[config.mk]
export PLATFORM = ihp-sg13g2
export DESIGN_NAME = handshake_pipe_cfg
export DESIGN_NICKNAME = d
export VERILOG_FILES = /design/src/rtl/handshake_pkg.sv /design/src/rtl/handshake_slice.sv /design/src/rtl/handshake_pipe_cfg.sv
export SDC_FILE = /design/constraint.sdc
export NUM_CORES = 1
export LEC_CHECK = 0
export BUFFER_PORTS_ARGS = -buffer_cell sg13g2_buf_4
export CORE_ASPECT_RATIO = 0.6
export CORE_MARGIN = 17
export CORE_UTILIZATION = 55
export CTS_CLUSTER_SIZE = 4
export DETAILED_ROUTE_END_ITERATION = 10
export PLACE_DENSITY = 0.81
export SLEW_MARGIN = 10
export SYNTH_ARGS = -nofsm -noshare
export SYNTH_HDL_FRONTEND = slang
export SYNTH_HIERARCHICAL = 1
export SYNTH_SLANG_ARGS = --single-unit
[constraint.sdc]
create_clock -name clk -period 2.1 [get_ports clk]
set_input_delay 0.42 -clock clk [delete_from_list [all_inputs] [get_ports clk]]
set_output_delay 0.42 -clock clk [all_outputs]
set_load 0.02 [all_outputs]
[src/rtl/handshake_pkg.sv]
// rtl/handshake_pkg.sv - shared mode constants and capacity helper for the configurable handshake pipe
package handshake_pkg;

    localparam int MODE_PASS  = 0;
    localparam int MODE_VALID = 1;
    localparam int MODE_READY = 2;
    localparam int MODE_BOTH  = 3;

    // Number of beats one slice of the given cut type can hold
    function automatic int slice_capacity(input int mode);
        case (mode)
            MODE_PASS:              return 0;
            MODE_VALID, MODE_READY: return 1;
            default:                return 2;
        endcase
    endfunction

endpackage

[src/rtl/handshake_slice.sv]
// rtl/handshake_slice.sv - one valid/ready timing cut selected by MODE, with flush and held count
module handshake_slice
    import handshake_pkg::*;
#(
    parameter int DATA_W = 32,
    parameter int MODE   = MODE_BOTH
) (
    input  logic              clk,
    input  logic              rst_n,
    input  logic              flush,
    input  logic              master_valid,
    input  logic [DATA_W-1:0] master_data,
    output logic              master_ready,
    output logic              slave_valid,
    output logic [DATA_W-1:0] slave_data,
    input  logic              slave_ready,
    output logic [1:0]        count
);

    if (MODE == MODE_PASS) begin : g_pass
        // No state: the slice is a pair of wires
        assign slave_valid  = master_valid;
        assign slave_data   = master_data;
        assign master_ready = slave_ready;
        assign count        = 2'd0;

        logic unused;
        assign unused = ^{clk, rst_n, flush};

    end else if (MODE == MODE_VALID) begin : g_valid
        logic              out_valid;
        logic [DATA_W-1:0] out_data;

        // Ready is combinational from downstream so the slice streams at full rate
        assign master_ready = ~out_valid | slave_ready;
        assign slave_valid  = out_valid;
        assign slave_data   = out_data;
        assign count        = {1'b0, out_valid};

        // Forward register: load on upstream transfer, empty on downstream transfer without refill
        always_ff @(posedge clk or negedge rst_n) begin
            if (!rst_n) begin
                out_valid <= 1'b0;
                out_data  <= '0;
            end else if (flush) begin
                out_valid <= 1'b0;
            end else if (master_valid && master_ready) begin
                out_valid <= 1'b1;
                out_data  <= master_data;
            end else if (slave_ready) begin
                out_valid <= 1'b0;
            end
        end

    end else if (MODE == MODE_READY) begin : g_ready
        logic              skid_valid;
        logic [DATA_W-1:0] skid_data;

        // Ready comes straight from a flop; valid/data bypass the skid when it is empty
        assign master_ready = ~skid_valid;
        assign slave_valid  = master_valid | skid_valid;
        assign slave_data   = skid_valid ? skid_data : master_data;
        assign count        = {1'b0, skid_valid};

        // Skid register: catch a beat the downstream refused, release it once taken
        always_ff @(posedge clk or negedge rst_n) begin
            if (!rst_n) begin
                skid_valid <= 1'b0;
                skid_data  <= '0;
            end else if (flush) begin
                skid_valid <= 1'b0;
            end else if (skid_valid) begin
                if (slave_ready) begin
                    skid_valid <= 1'b0;
                end
            end else if (master_valid && !slave_ready) begin
                skid_valid <= 1'b1;
                skid_data  <= master_data;
            end
        end

    end else begin : g_both
        logic              main_valid;
        logic [DATA_W-1:0] main_data;
        logic              skid_valid;
        logic [DATA_W-1:0] skid_data;
        logic              take_in;
        logic              take_out;

        // Both directions leave from flops; the skid absorbs the beat in flight when ready drops
        assign master_ready = ~skid_valid;
        assign slave_valid  = main_valid;
        assign slave_data   = main_data;
        assign count        = {1'b0, main_valid} + {1'b0, skid_valid};
        assign take_in      = master_valid & ~skid_valid;
        assign take_out     = main_valid & slave_ready;

        // Two-entry buffer: main feeds downstream, skid refills main when main is consumed
        always_ff @(posedge clk or negedge rst_n) begin
            if (!rst_n) begin
                main_valid <= 1'b0;
                main_data  <= '0;
                skid_valid <= 1'b0;
                skid_data  <= '0;
            end else if (flush) begin
                main_valid <= 1'b0;
                skid_valid <= 1'b0;
            end else if (take_out) begin
                if (skid_valid) begin
                    main_data  <= skid_data;
                    skid_valid <= 1'b0;
                end else if (take_in) begin
                    main_data  <= master_data;
                end else begin
                    main_valid <= 1'b0;
                end
            end else if (take_in) begin
                if (!main_valid) begin
                    main_valid <= 1'b1;
                    main_data  <= master_data;
                end else begin
                    skid_valid <= 1'b1;
                    skid_data  <= master_data;
                end
            end
        end
    end

endmodule

[src/rtl/handshake_pipe_cfg.sv]
// rtl/handshake_pipe_cfg.sv - chain of STAGES handshake slices with flush gating and occupancy count
module handshake_pipe_cfg
    import handshake_pkg::*;
#(
    parameter  int DATA_W = 32,
    parameter  int STAGES = 1,
    parameter  int MODE   = MODE_BOTH,
    localparam int CNT_W  = $clog2(2*STAGES+1)
) (
    input  logic              clk,
    input  logic              rst_n,
    input  logic              flush,
    input  logic              master_valid,
    input  logic [DATA_W-1:0] master_data,
    output logic              master_ready,
    output logic              slave_valid,
    output logic [DATA_W-1:0] slave_data,
    input  logic              slave_ready,
    output logic [CNT_W-1:0]  occupancy
);

    localparam int CAPACITY = STAGES * slice_capacity(MODE);

    // Each stage keeps its own link signals so the backward ready chain is not one vector
    for (genvar k = 0; k < STAGES; k++) begin : g_slice
        logic              mv;
        logic [DATA_W-1:0] md;
        logic              mr;
        logic              sv;
        logic [DATA_W-1:0] sd;
        logic              sr;
        logic [1:0]        cnt;
        logic [CNT_W-1:0]  acc;

        // Outer ports are gated by flush so nothing moves while the pipe is being emptied
        if (k == 0) begin : g_head
            assign mv  = master_valid & ~flush;
            assign md  = master_data;
            assign acc = CNT_W'(cnt);
        end else begin : g_link
            assign mv  = g_slice[k-1].sv;
            assign md  = g_slice[k-1].sd;
            assign acc = g_slice[k-1].acc + CNT_W'(cnt);
        end

        if (k == STAGES-1) begin : g_tail
            assign sr = slave_ready & ~flush;
        end else begin : g_mid
            assign sr = g_slice[k+1].mr;
        end

        handshake_slice #(
            .DATA_W (DATA_W),
            .MODE   (MODE)
        ) u_slice (
            .clk          (clk),
            .rst_n        (rst_n),
            .flush        (flush),
            .master_valid (mv),
            .master_data  (md),
            .master_ready (mr),
            .slave_valid  (sv),
            .slave_data   (sd),
            .slave_ready  (sr),
            .count        (cnt)
        );
    end

    assign master_ready = g_slice[0].mr & ~flush;
    assign slave_valid  = g_slice[STAGES-1].sv & ~flush;
    assign slave_data   = g_slice[STAGES-1].sd;
    assign occupancy    = g_slice[STAGES-1].acc;

    // The held count can never exceed what the chain is able to store
    a_occ_bound : assert property (@(posedge clk) disable iff (!rst_n)
        occupancy <= CNT_W'(CAPACITY));

endmodule

# [Word level (Yosys, flattened, before mapping)]
# Index checks and enable logic that the tools add are counted.
[word_totals] reg_bits=66 latch_bits=0 mem_bits_rw=0 romBits=0 inputBits=37 output_inout_bits=36 elab_cells=39 mem_count=0
[op_classes] n_addsub=1 multipliers=0 n_div=0 n_lt_le_gt_ge=0 eq_ne=3 n_shift=0 muxes=14 bitwise_logic=9 n_reduce_logical=8
[op_table] operator="$mux W32" n=5
[op_table] operator="$mux W1" n=9
[op_table] operator="$reduce_and A4 Y1" n=2
[op_table] operator="$and A1 B1 Y1" n=6
[op_table] operator="$ne A3 B3 Y1 const B" n=2
[op_table] operator="$reduce_bool A3 Y1" n=2
[op_table] operator="$reduce_bool A2 Y1" n=2
[op_table] operator="$not A1 Y1" n=3
[op_table] operator="$reduce_and A3 Y1" n=1
[op_table] operator="$add A1 B1 Y2" n=1
[op_table] operator="$ne A2 B2 Y1 const B" n=1
[op_table] operator="$reduce_and A2 Y1" n=1

# [Longest topological paths before layout]
# Gate-level depths: netlist of run 1.
[logic_depth] ltp_word=7 mapped_depth=6 mapped_depth_nobuf=4

# [Hierarchy]
# Netlist of run 1, hierarchy kept.
[modules_own_cells] module="handshake_slice" instances=1 cells_each=187 area_each_um2=5316.2 seq_area_each_um2=3233.3
[modules_own_cells] module="handshake_pipe_cfg" instances=1 cells_each=4 area_each_um2=36.3 seq_area_each_um2=0.0

# [Worst setup path after synthesis of run 1]
# OpenSTA, ideal clock, no wires.
[synth_path] path_type="input to register" start="input master_valid" end="register g_slice[0].u_slice.g_both.skid_data[10]" setup_ns=0.122 arrival_ns=1.166 required_ns=1.978 setup_slack_ns=0.813 stages=5 path_buffers=1 path_cell_list="nor2b_1 -> nand2b_2 -> nor3_2 -> buf_8 -> mux2_1"
[synth_between] elab_chain_cells=3
[synth_rtl] item="start, declared" line_no="handshake_pipe_cfg.sv:13" source="input logic master_valid,"
[synth_rtl] item="$and A1 B1 Y1" line_no="handshake_pipe_cfg.sv:37" source="assign mv = master_valid & ~flush;"
[synth_rtl] item="$and A1 B1 Y1" line_no="handshake_slice.sv:95" source="assign take_in = master_valid & ~skid_valid;"
[synth_rtl] item="$reduce_and A4 Y1 (no source line)"
[synth_rtl] item="end signal, assigned" line_no="handshake_slice.sv:123" source="skid_data <= master_data;"
[synth_rtl] item="end, declared" line_no="handshake_slice.sv:86" source="logic [DATA_W-1:0] skid_data;"
# Every way passes these cells.
# A chain may end at the register's enable or synchronous reset.

# [Final worst setup path of run 1]
[layout_path] start="input master_valid" end="register g_slice[0].u_slice.g_both.skid_data[14]"
[layout_between] elab_chain_cells=3
[layout_rtl] item="$and A1 B1 Y1" line_no="handshake_pipe_cfg.sv:37"
[layout_rtl] item="net g_slice[0].mv" line_no="handshake_pipe_cfg.sv:26" source="logic mv;"
[layout_rtl] item="$and A1 B1 Y1" line_no="handshake_slice.sv:95"
[layout_rtl] item="$reduce_and A4 Y1 (no source line)"
# The timed path passes the listed nets, and every way through them passes these cells.

==> summary.txt, run 1 <==
Status
  • Status: finished, violations left
  • Failing checks: max-fanout violations

STA
  • Final period utilization: 63.3%
  • Final hold violations: 0
  • Finish-stage setup viols: 0
  • Worst slew pin tran: 0.293 ns
  • TNS Setup: 0 ns
  • Clock Skew: 0.00289 ns
  • Pins over their fanout limit: 1
  • Fin. max-slew vios: 0
  • Fmax: 752 MHz
  • Final min period: 1.33 ns
  • Slew headroom: 88.3%
  • RSZ-0062 raised after global routing: false

Synth
  • Area share of xor/xnor cells in the synthesized design: 0.271%
  • Multiplexer share of the synthesized area: 33.0%
  • Synth Area per Inst: 28.0 µm²
  • Seq cells post-synth: 66
  • Area share of the largest cell type after synthesis: 60.4%
  • Warnings from Yosys: 4
  • Seq/Total Area, Yosys: 60.4%
  • Synth area leaders: dfrbpq_1 60%, mux2_1 32%, buf_4 1.6%
  • Largest family of logic cells by synthesized area: multiplexers
  • Simple-gate share of the synthesized area: 2.20%
  • Post-synth net total: 228
  • Mapped Cells: 191
  • Synth area leader: dfrbpq_1
  • Mapped cell area: 5350 µm²
  • Post-synthesis compound-gate area fraction: 0.678%
  • Synth unique cells: 19

Run
  • Maxcap violations: 0

Critical path
  • RR Startpoint: g_slice[0].u_slice/g_both.skid_valid
  • CP arrival: 1.54 ns
  • Top delay family on crit path: simple AND/OR/NAND/NOR gates
  • Worst path buffer plus inverter count: 3
  • Critical Path End Type: register
  • Cell Chain, Critical Path: buf_4 > nor2b_1 > nand2b_2 > nor3_2 > buf_1 > buf_1 > mux2_1
  • Critical path class: primary input to register
  • Max stage delay on crit path: 0.21 ns
  • FF-to-FF path depth: 5
  • Terminus of the critical flop-to-flop path: g_slice[0].u_slice/g_both.skid_data[14]
  • CP max FO: 5
  • CP Launch Type: primary input
  • Most Frequent Cell on Critical Path: buf_1
  • WP data required: 2.31 ns
  • Slowest cell on crit path: nor3_2
  • Register-to-register path setup slack: 0.83 ns

Floorplanning
  • Die Y-Extent: 110 µm
  • Die Footprint: 17800 µm²
  • Die Width: 161 µm
  • CORE AREA: 9100 µm²
  • I/O Pins: 73
  • Initial core utilization: 58.8%
  • Tap Cells: 0
  • Site Rows: 19

CTS
  • Hold buffers post-CTS: 0
  • Worst-Skew Late Latency: 0.33 ns
  • H-tree level count: 4
  • Total CTS buffers: 17
  • PostCTS Resize Cnt: 0
  • Max clock buf depth: 2
  • Post-CTS Setup Repair Bufs: 0
  • Sink Count: 66
  • Clock root buffer: buf_4
  • TritonCTS clock tree: built
  • CTS clk-pin slew, worst paths: 0.03 ns

Power
  • Part of the power in the clock network: 26.3%
  • Peak VDD IR: 0.00631 V
  • Reg power frac: 59.2%
  • Power per cell area: 530 nW/µm²
  • Comb power frac: 14.5%
  • Sw frac: 18.3%
  • Internal: 3.00 mW
  • Net switching power: 0.671 mW
  • Pleak: 203 nW

Hold path
  • HP Class: primary input to register
  • Hold depth: 2
  • Hold wc startpoint: flush
  • Worst hold endpoint: g_slice[0].u_slice/slave_valid

Placed design
  • Placed insts: 281
  • Buffers added on ports: 72
  • Routability cong.: 0.551
  • Post-DP HPWL: 6.77 mm

Route
  • Drt pass-1 iters: 4
  • Final antenna-violating net count: 0
  • Avg WL per Cell: 27.6 µm
  • Vias: 1785
  • Post-Route WL: 8.60 mm
  • Metal2 wire length: 4.54 mm
  • Vias/cell: 5.72
  • WL Metal4: 60 µm
  • Post-route DRC: 0
  • Metal3 WL: 4.00 mm
  • DR iter-0 viols: 105

Global route
  • Antenna violations before repair: 0
  • First-pass GRT wire length: 14.1 mm
  • Vias in the first global route: 2079
  • Total grt overflow: 0
  • Pin count of the biggest net entering global routing: 17
  • Total Routing Usage GR: 7.12%

Layout
  • Layout cell share with drive strength beyond 1: 31.4%
  • # fillers: 336
  • Area growth from synthesis to layout: 29.3%
  • Non-filler instance count after layout: 312
  • Nets: 337
  • N_diodes: 0
[cell usage after synthesis]
| cell type | n |
|---|---|
| nor2b_1 | 4 |
| a221oi_1 | 1 |
| buf_2 | 1 |
| nand3b_1 | 1 |
| a21oi_1 | 1 |
| nor3_2 | 1 |
| nand2_1 | 1 |
| a21o_1 | 1 |
| mux2_1 | 94 |
| nor2_1 | 1 |
| buf_4 | 6 |
| nand2b_2 | 2 |
| inv_1 | 2 |
| nand3_1 | 1 |
| buf_1 | 1 |
| buf_8 | 3 |
| xor2_1 | 1 |
| dfrbpq_1 | 66 |
| mux2_2 | 3 |
[state kept, by name, indices dropped and copies added (netlist names)]
signal,flops
g_slice.u_slice/g_both.skid_valid,1
g_slice.u_slice/slave_valid,1
g_slice.u_slice/g_both.skid_data,32
g_slice.u_slice/slave_data,32
[layout by cell type (no fill, tap or decap)]
cell type	instances
xor2_1	1
mux2_2	3
nor3_2	1
dfrbpq_1	66
a221oi_1	1
nand2b_2	2
buf_4	73
inv_1	16
a21o_1	1
mux2_1	94
nand3_1	1
buf_8	17
nor2b_1	4
nand3b_1	1
nand2_1	1
buf_1	26
nor2_1	1
buf_2	2
a21oi_1	1
[metrics by stage]
step	setup slack (ns)	cell area (µm²)	hold slack, ns	total power, mW	utilization, %
floorplan	0.813	5350	0.299	2.43	-
global placement	0.464	6450	0.308	2.72	70.9
global route	0.668	6920	0.228	3.81	76.1
finish	0.771	6920	0.252	3.67	76.1
detailed placement	0.414	6450	0.309	2.73	70.9
CTS	0.762	6920	0.237	3.70	76.1
[cells by family (layout without fill, tap and decap cells)]
logic type | Yosys count | count (layout)
AOI/OAI and AO/OA | 3 | 3
xor gates and xnor gates | 1 | 1
buffers and inverters | 13 | 134
DFF | 66 | 66
muxes | 97 | 97
and+or+nand+nor | 11 | 11
[power by group through the flow]
stage,Clock (mW),Sequential (mW),Combinational [mW]
2_1_floorplan,0,2.24,0.192
4_1_cts,0.977,2.18,0.544
3_5_place_dp,0,2.19,0.541
6_report,0.965,2.17,0.533
3_3_place_gp,0,2.19,0.535
5_1_grt,1.03,2.20,0.575
[how the worst max path moves through the flow]
stage / start / to / slack [ns] / depth (start not counted)
finish: master_valid / g_slice[0].u_slice/g_both.skid_data[14] / 0.77 / 7
CTS: master_valid / g_slice[0].u_slice/g_both.skid_data[14] / 0.76 / 7
floorplan: master_valid / g_slice[0].u_slice/g_both.skid_data[10] / 0.81 / 5
global placement: master_valid / g_slice[0].u_slice/g_both.skid_data[17] / 0.46 / 7
detailed placement: master_valid / g_slice[0].u_slice/g_both.skid_data[16] / 0.41 / 7
global route: master_valid / g_slice[0].u_slice/g_both.skid_data[17] / 0.67 / 7
[layout make-up]
class	count	area [µm²]	share of cell area, %
Inverter	2	10.9	0.157
Clock inverter	14	76.2	1.10
Timing Repair Buffer	101	1280	18.4
Multi-Input combinational cell	112	1930	27.9
Clock buffer	17	392	5.66
Sequential cell	66	3230	46.7
[per-layer routing]
| metal | part of all wire (%) | GRT usage, % | vias to the layer above |
|---|---|---|---|
| Metal5 | 0.10 | 0 | - |
| Metal4 | 0.70 | 0 | 3 |
| Metal3 | 46 | 11.8 | 16 |
| Metal2 | 53 | 17.4 | 800 |
| Metal1 | - | - | 966 |
[worst register-to-register path: cells and delay by family (launching register included)]
| family | cells | stage delay (ns) |
|---|---|---|
| multiplexers | 1 | 0.20 |
| buffers and inverters | 2 | 0.39 |
| flip-flops | 1 | 0.22 |
| AND/OR/NAND/NOR | 2 | 0.35 |
Power figures use the tool's default switching activity.
==> run 2, diff against run 1 <==
--- a/config.mk
+++ b/config.mk
@@ -8,10 +8,10 @@
 export BUFFER_PORTS_ARGS = -buffer_cell sg13g2_buf_4
 export CORE_ASPECT_RATIO = 0.6
 export CORE_MARGIN = 17
-export CORE_UTILIZATION = 55
+export CORE_UTILIZATION = 49
 export CTS_CLUSTER_SIZE = 4
 export DETAILED_ROUTE_END_ITERATION = 10
-export PLACE_DENSITY = 0.81
+export PLACE_DENSITY = 0.76
 export SLEW_MARGIN = 10
 export SYNTH_ARGS = -nofsm -noshare
 export SYNTH_HDL_FRONTEND = slang
==> constraint.sdc (replaced) <==
create_clock -name clk -period 1.2 [get_ports clk]
set_input_delay 0.24 -clock clk [delete_from_list [all_inputs] [get_ports clk]]
set_output_delay 0.24 -clock clk [all_outputs]
set_load 0.02 [all_outputs]
==> run 2 against run 1 <==
Compared with the run above:
- the run still ends with max-fanout violations unresolved
- clock power up 72%
- highest routed layer is now Metal4
- critical path depth shrank 4
- largest power group unchanged
- critical endpoint is now master_ready
- combinational power up 78%
- critical path type is now register to output port
- sequential cell count is the same
- largest cell class unchanged
==> summary.txt, run 2 (synthesized netlist as in run 1, its figures left out) <==
Layout
  • Non-filler instance count after layout: 318
  • # fillers: 410
  • Finished Cell Area: 7140 µm²
  • N_diodes: 0
  • Nets: 343
  • Multi-input gate area: 1940 µm²
  • Most common cell after layout, fill and taps aside: mux2_1
  • Area growth from synthesis to layout: 33.4%
  • Register Area: 3240 µm²
  • Final core utilization: 70.3%
  • Commonest non-fill, non-tap cells in the layout: 94 x mux2_1, 79 x buf_4, 65 x dfrbpq_1
  • Layout cell share with drive strength beyond 1: 36.2%

Global route
  • Antenna violations before repair: 0
  • Pin count of the biggest net entering global routing: 17
  • Vias in the first global route: 2129
  • First-pass GRT wire length: 14.4 mm
  • Total grt overflow: 0
  • Total Routing Usage GR: 6.84%

Critical path
  • CP arrival: 0.84 ns
  • Critical path class: register to output port
  • CP max FO: 5
  • Register-to-register path setup slack: 0.16 ns
  • Slowest cell on crit path: dfrbpq_1
  • Critical Path End Type: output port
  • Max stage delay on crit path: 0.23 ns
  • CP Launch Type: register
  • WP data required: 0.96 ns
  • Crit. path cell count: 3
  • FF-to-FF path depth: 5
  • Top delay family on crit path: flip-flops
  • Cell Chain, Critical Path: inv_2 > nor2b_2 > buf_4
  • Worst path buffer plus inverter count: 2
  • RR Startpoint: g_slice[0].u_slice/g_both.skid_valid
  • Terminus of the critical flop-to-flop path: g_slice[0].u_slice/g_both.skid_data[4]

STA
  • Finish-stage setup viols: 0
  • Fmax: 924 MHz
  • Final period utilization: 90.2%
  • TNS Setup: 0 ns
  • Clock Skew: 0.00236 ns
  • Final min period: 1.08 ns
  • Worst slew pin tran: 0.219 ns
  • RSZ-0062 raised after global routing: false
  • Pins over their fanout limit: 1
  • Final hold violations: 0
  • Slew headroom: 91.3%
  • Fin. max-slew vios: 0

Route
  • Post-Route WL: 9.07 mm
  • Final antenna-violating net count: 0
  • Vias: 1818
  • Metal2 wire length: 4.57 mm
  • Avg WL per Cell: 28.5 µm
  • Metal3 WL: 4.41 mm
  • Drt pass-1 iters: 4
  • DR iter-0 viols: 59
  • Vias/cell: 5.72
  • Post-route DRC: 0
  • WL Metal4: 85 µm

Status
  • Status: finished, violations left
  • Failing checks: max-fanout violations

CTS
  • Worst-Skew Late Latency: 0.33 ns
  • Post-CTS Setup Repair Bufs: 0
  • PostCTS Resize Cnt: 0
  • Hold buffers post-CTS: 0
  • H-tree level count: 4
  • Total CTS buffers: 17
  • CTS clk-pin slew, worst paths: 0.03 ns
  • TritonCTS clock tree: built
  • Sink Count: 66
  • Max clock buf depth: 2
  • Clock root buffer: buf_4

Floorplanning
  • Site Rows: 20
  • Die Width: 169 µm
  • Initial core utilization: 52.7%
  • CORE AREA: 10200 µm²
  • Die Footprint: 19400 µm²
  • Die Y-Extent: 115 µm
  • Tap Cells: 0
  • I/O Pins: 73

Hold path
  • Hold wc startpoint: master_data[3]
  • Hold depth: 2
  • HP Class: primary input to register
  • Worst hold endpoint: g_slice[0].u_slice/g_both.skid_data[3]

Placed design
  • Buffers added on ports: 72
  • Post-DP HPWL: 7.18 mm
  • Placed insts: 287
  • Routability cong.: 0.550
  • Placed Area: 6660 µm²

Power
  • Peak VDD IR: 0.00746 V
  • Power per cell area: 900 nW/µm²
  • Pleak: 260 nW
  • Total power: 6.42 mW

Run
  • Maxcap violations: 0
[run 2: cell count changes in the layout (fill, tap and decap cells not counted), sizes merged]
cell / delta
buf: +6
[run 2: per-layer routing]
layer	up-vias	GRT usage (%)	share of wire [%]
Metal4	0	0	0.94
Metal2	823	16.0	50
Metal1	983	-	-
Metal5	-	0	0
Metal3	12	11.9	49
[run 2: final cells by class]
type                    count  share of cell area [%]
clock buffers              17                    5.49
clock inverters            14                    1.07
inverters                   2                   0.178
multi-input cells         112                    27.1
flip-flops and latches     66                    45.3
repair buffers            107                    20.8
[run 2: worst register-to-register path: stages, from the launching register on]
cell and delay, ns:
dfrbpq_1 0.23, nand2b_2 0.14, nor3_2 0.12, buf_4 0.17, buf_16 0.10, mux2_1 0.16
[run 2: worst max path at each step]
stage,from,to,slack [ns]
floorplan,master_valid,g_slice[0].u_slice/g_both.skid_data[10],0.09
global placement,master_valid,g_slice[0].u_slice/g_both.skid_data[16],-0.02
detailed placement,master_valid,g_slice[0].u_slice/g_both.skid_data[4],-0.03
CTS,g_slice[0].u_slice/g_both.skid_valid,master_ready,0.06
global route,g_slice[0].u_slice/g_both.skid_valid,master_ready,0.05
finish,g_slice[0].u_slice/g_both.skid_valid,master_ready,0.12
[run 2: per-stage QoR]
stage	hold WS, ns	setup WS (ns)
after detailed placement	0.309	-0.0348
after CTS	0.0920	0.0577
final	0.107	0.118
after global routing	0.0750	0.0455
after floorplan	0.293	0.0927
after global placement	0.308	-0.0179
[run 2: where the power goes]
group,switching (mW),internal [mW]
clock network,0.622,1.04
logic,0.356,0.595
registers,0.183,3.63
==> run 3, diff against run 2 <==
--- a/config.mk
+++ b/config.mk
@@ -12,6 +12,7 @@
 export CTS_CLUSTER_SIZE = 4
 export DETAILED_ROUTE_END_ITERATION = 10
 export PLACE_DENSITY = 0.76
+export RECOVER_POWER = 100
 export SLEW_MARGIN = 10
 export SYNTH_ARGS = -nofsm -noshare
 export SYNTH_HDL_FRONTEND = slang
==> run 3 against run 2 <==
Compared with the run above:
- the run still ends with max-fanout violations unresolved
- via count up 0.83%
- wire length up 0.83%
- global-route usage unchanged
- die area unchanged
- cell count unchanged
- critical endpoint is now g_slice[0].u_slice/slave_data[4]
- highest routed layer unchanged
==> summary.txt, run 3 (synthesized netlist as in run 1, its figures left out) <==
STA
  • Clock Skew: 0.00239 ns
  • Fin. max-slew vios: 0
  • Final hold violations: 0
  • Finish-stage setup viols: 0
  • RSZ-0062 raised after global routing: false
  • Worst slew pin tran: 0.222 ns
  • Hold Worst Slack: 0.106 ns
  • Pins over their fanout limit: 1
  • Slew headroom: 91.2%
  • Final period utilization: 93.7%
  • Final min period: 1.12 ns
  • Fmax: 889 MHz
  • TNS Setup: 0 ns

Critical path
  • CP arrival: 1.33 ns
  • CP max FO: 8
  • Max stage delay on crit path: 0.25 ns
  • Critical Path End Type: register
  • Worst path buffer plus inverter count: 2
  • CP Launch Type: register
  • Cell Chain, Critical Path: mux2_2 > nand3b_1 > buf_4 > buf_2 > mux2_1
  • Critical path class: register to register
  • WP data required: 1.41 ns
  • Slowest cell on crit path: dfrbpq_1
  • Top delay family on crit path: multiplexers

Layout
  • Final core utilization: 67.2%
  • Commonest non-fill, non-tap cells in the layout: 94 x mux2_1, 65 x dfrbpq_1, 60 x buf_1
  • Most common cell after layout, fill and taps aside: mux2_1
  • Area growth from synthesis to layout: 27.6%
  • Nets: 343
  • Finished Cell Area: 6830 µm²
  • N_diodes: 0
  • Layout cell share with drive strength beyond 1: 22.6%
  • Non-filler instance count after layout: 318

Status
  • Failing checks: max-fanout violations
  • Status: finished, violations left

CTS
  • H-tree level count: 4
  • TritonCTS clock tree: built
  • Total CTS buffers: 17
  • Post-CTS Setup Repair Bufs: 0
  • Clock root buffer: buf_4
  • Sink Count: 66
  • Hold buffers post-CTS: 0
  • Worst-Skew Late Latency: 0.33 ns
  • Max clock buf depth: 2
  • CTS clk-pin slew, worst paths: 0.03 ns

Power
  • Peak VDD IR: 0.00434 V
  • Power per cell area: 915 nW/µm²
  • Pleak: 268 nW

Placed design
  • Placed insts: 287
  • Post-DP HPWL: 7.18 mm
  • Routability cong.: 0.550
  • Placed Area: 6660 µm²
  • Buffers added on ports: 72

Floorplanning
  • I/O Pins: 73
  • Die Footprint: 19400 µm²
  • CORE AREA: 10200 µm²
  • Die Y-Extent: 115 µm
  • Die Width: 169 µm
  • Tap Cells: 0
  • Site Rows: 20
  • Initial core utilization: 52.7%

Route
  • Final antenna-violating net count: 0
  • Avg WL per Cell: 28.8 µm
  • Post-route DRC: 0
  • Vias/cell: 5.76
  • Post-Route WL: 9.14 mm
  • DR iter-0 viols: 52
  • Metal3 WL: 4.46 mm
  • Drt pass-1 iters: 4
  • Metal2 wire length: 4.59 mm
  • WL Metal4: 100 µm
  • Vias: 1833

Global route
  • GR Util Metal3: 11.9%
  • Total Routing Usage GR: 6.84%
  • Global routing usage on Metal2: 16.0%
  • First-pass GRT wire length: 14.4 mm
  • Antenna violations before repair: 0
  • Pin count of the biggest net entering global routing: 17
  • Grt peak-use layer: Metal2
  • Metal4 Resource Use GR: 0%
  • Vias in the first global route: 2129
  • Total grt overflow: 0

Hold path
  • HP Class: primary input to register

Run
  • Maxcap violations: 0
run 3: changes by cell type in the layout (fill, tap and decap cells not counted):
cell / delta
buf_2: -3
nand2b_1: +1
buf_8: -2
nand2b_2: -1
buf_1: +42
buf_4: -37
run 3: through the flow:
| stage | setup WS, ns | power (mW) |
|---|---|---|
| after floorplan | 0.0927 | 4.26 |
| after detailed placement | -0.0348 | 4.81 |
| after global placement | -0.0179 | 4.78 |
| after global routing | 0.0253 | 6.49 |
| final | 0.0752 | 6.24 |
| after CTS | 0.0577 | 6.48 |
run 3: path summary, 6_finish.rpt:
kind,start,endpoint,slack [ns],cells after the start
max,g_slice[0].u_slice/g_both.skid_valid,g_slice[0].u_slice/slave_data[4],0.08,5
max in group asynchronous,rst_n,g_slice[0].u_slice/g_both.skid_data[12],0.47,3
max reg2reg,g_slice[0].u_slice/g_both.skid_valid,g_slice[0].u_slice/slave_data[4],0.08,5
min,master_data[22],g_slice[0].u_slice/g_both.skid_data[22],0.11,2
min reg2reg,g_slice[0].u_slice/slave_data[22],g_slice[0].u_slice/slave_data[22],0.32,1
min in group asynchronous,rst_n,g_slice[0].u_slice/slave_data[7],0.31,2
run 3: layout make-up:
cell class              instances  area [µm²]
fillers                       443        3330
flip-flops and latches         66        3240
multi-input cells             112        1930
repair buffers                107        1180
clock buffers                  17         392
clock inverters                14        76.2
inverters                       2        12.7
run 3: routing by layer:
metal,vias up,share of wire [%]
Metal1,979,-
Metal4,0,1.1
Metal3,14,49
Metal5,-,0
Metal2,840,50
run 3: timing repair:
| action | 4_1_cts | 5_1_grt |
|---|---|---|
| gates resized for setup | 0 | 3 |
| endpoints found under the hold margin | 0 | 0 |
| setup endpoints to repair | 0 | 2 |
run 3: where the power goes:
part / internal (mW) / switching, mW / total (mW)
clock network: 1.04 / 0.627 / 1.66
registers: 3.63 / 0.166 / 3.80
logic: 0.429 / 0.356 / 0.785
total: 5.10 / 1.15 / 6.24
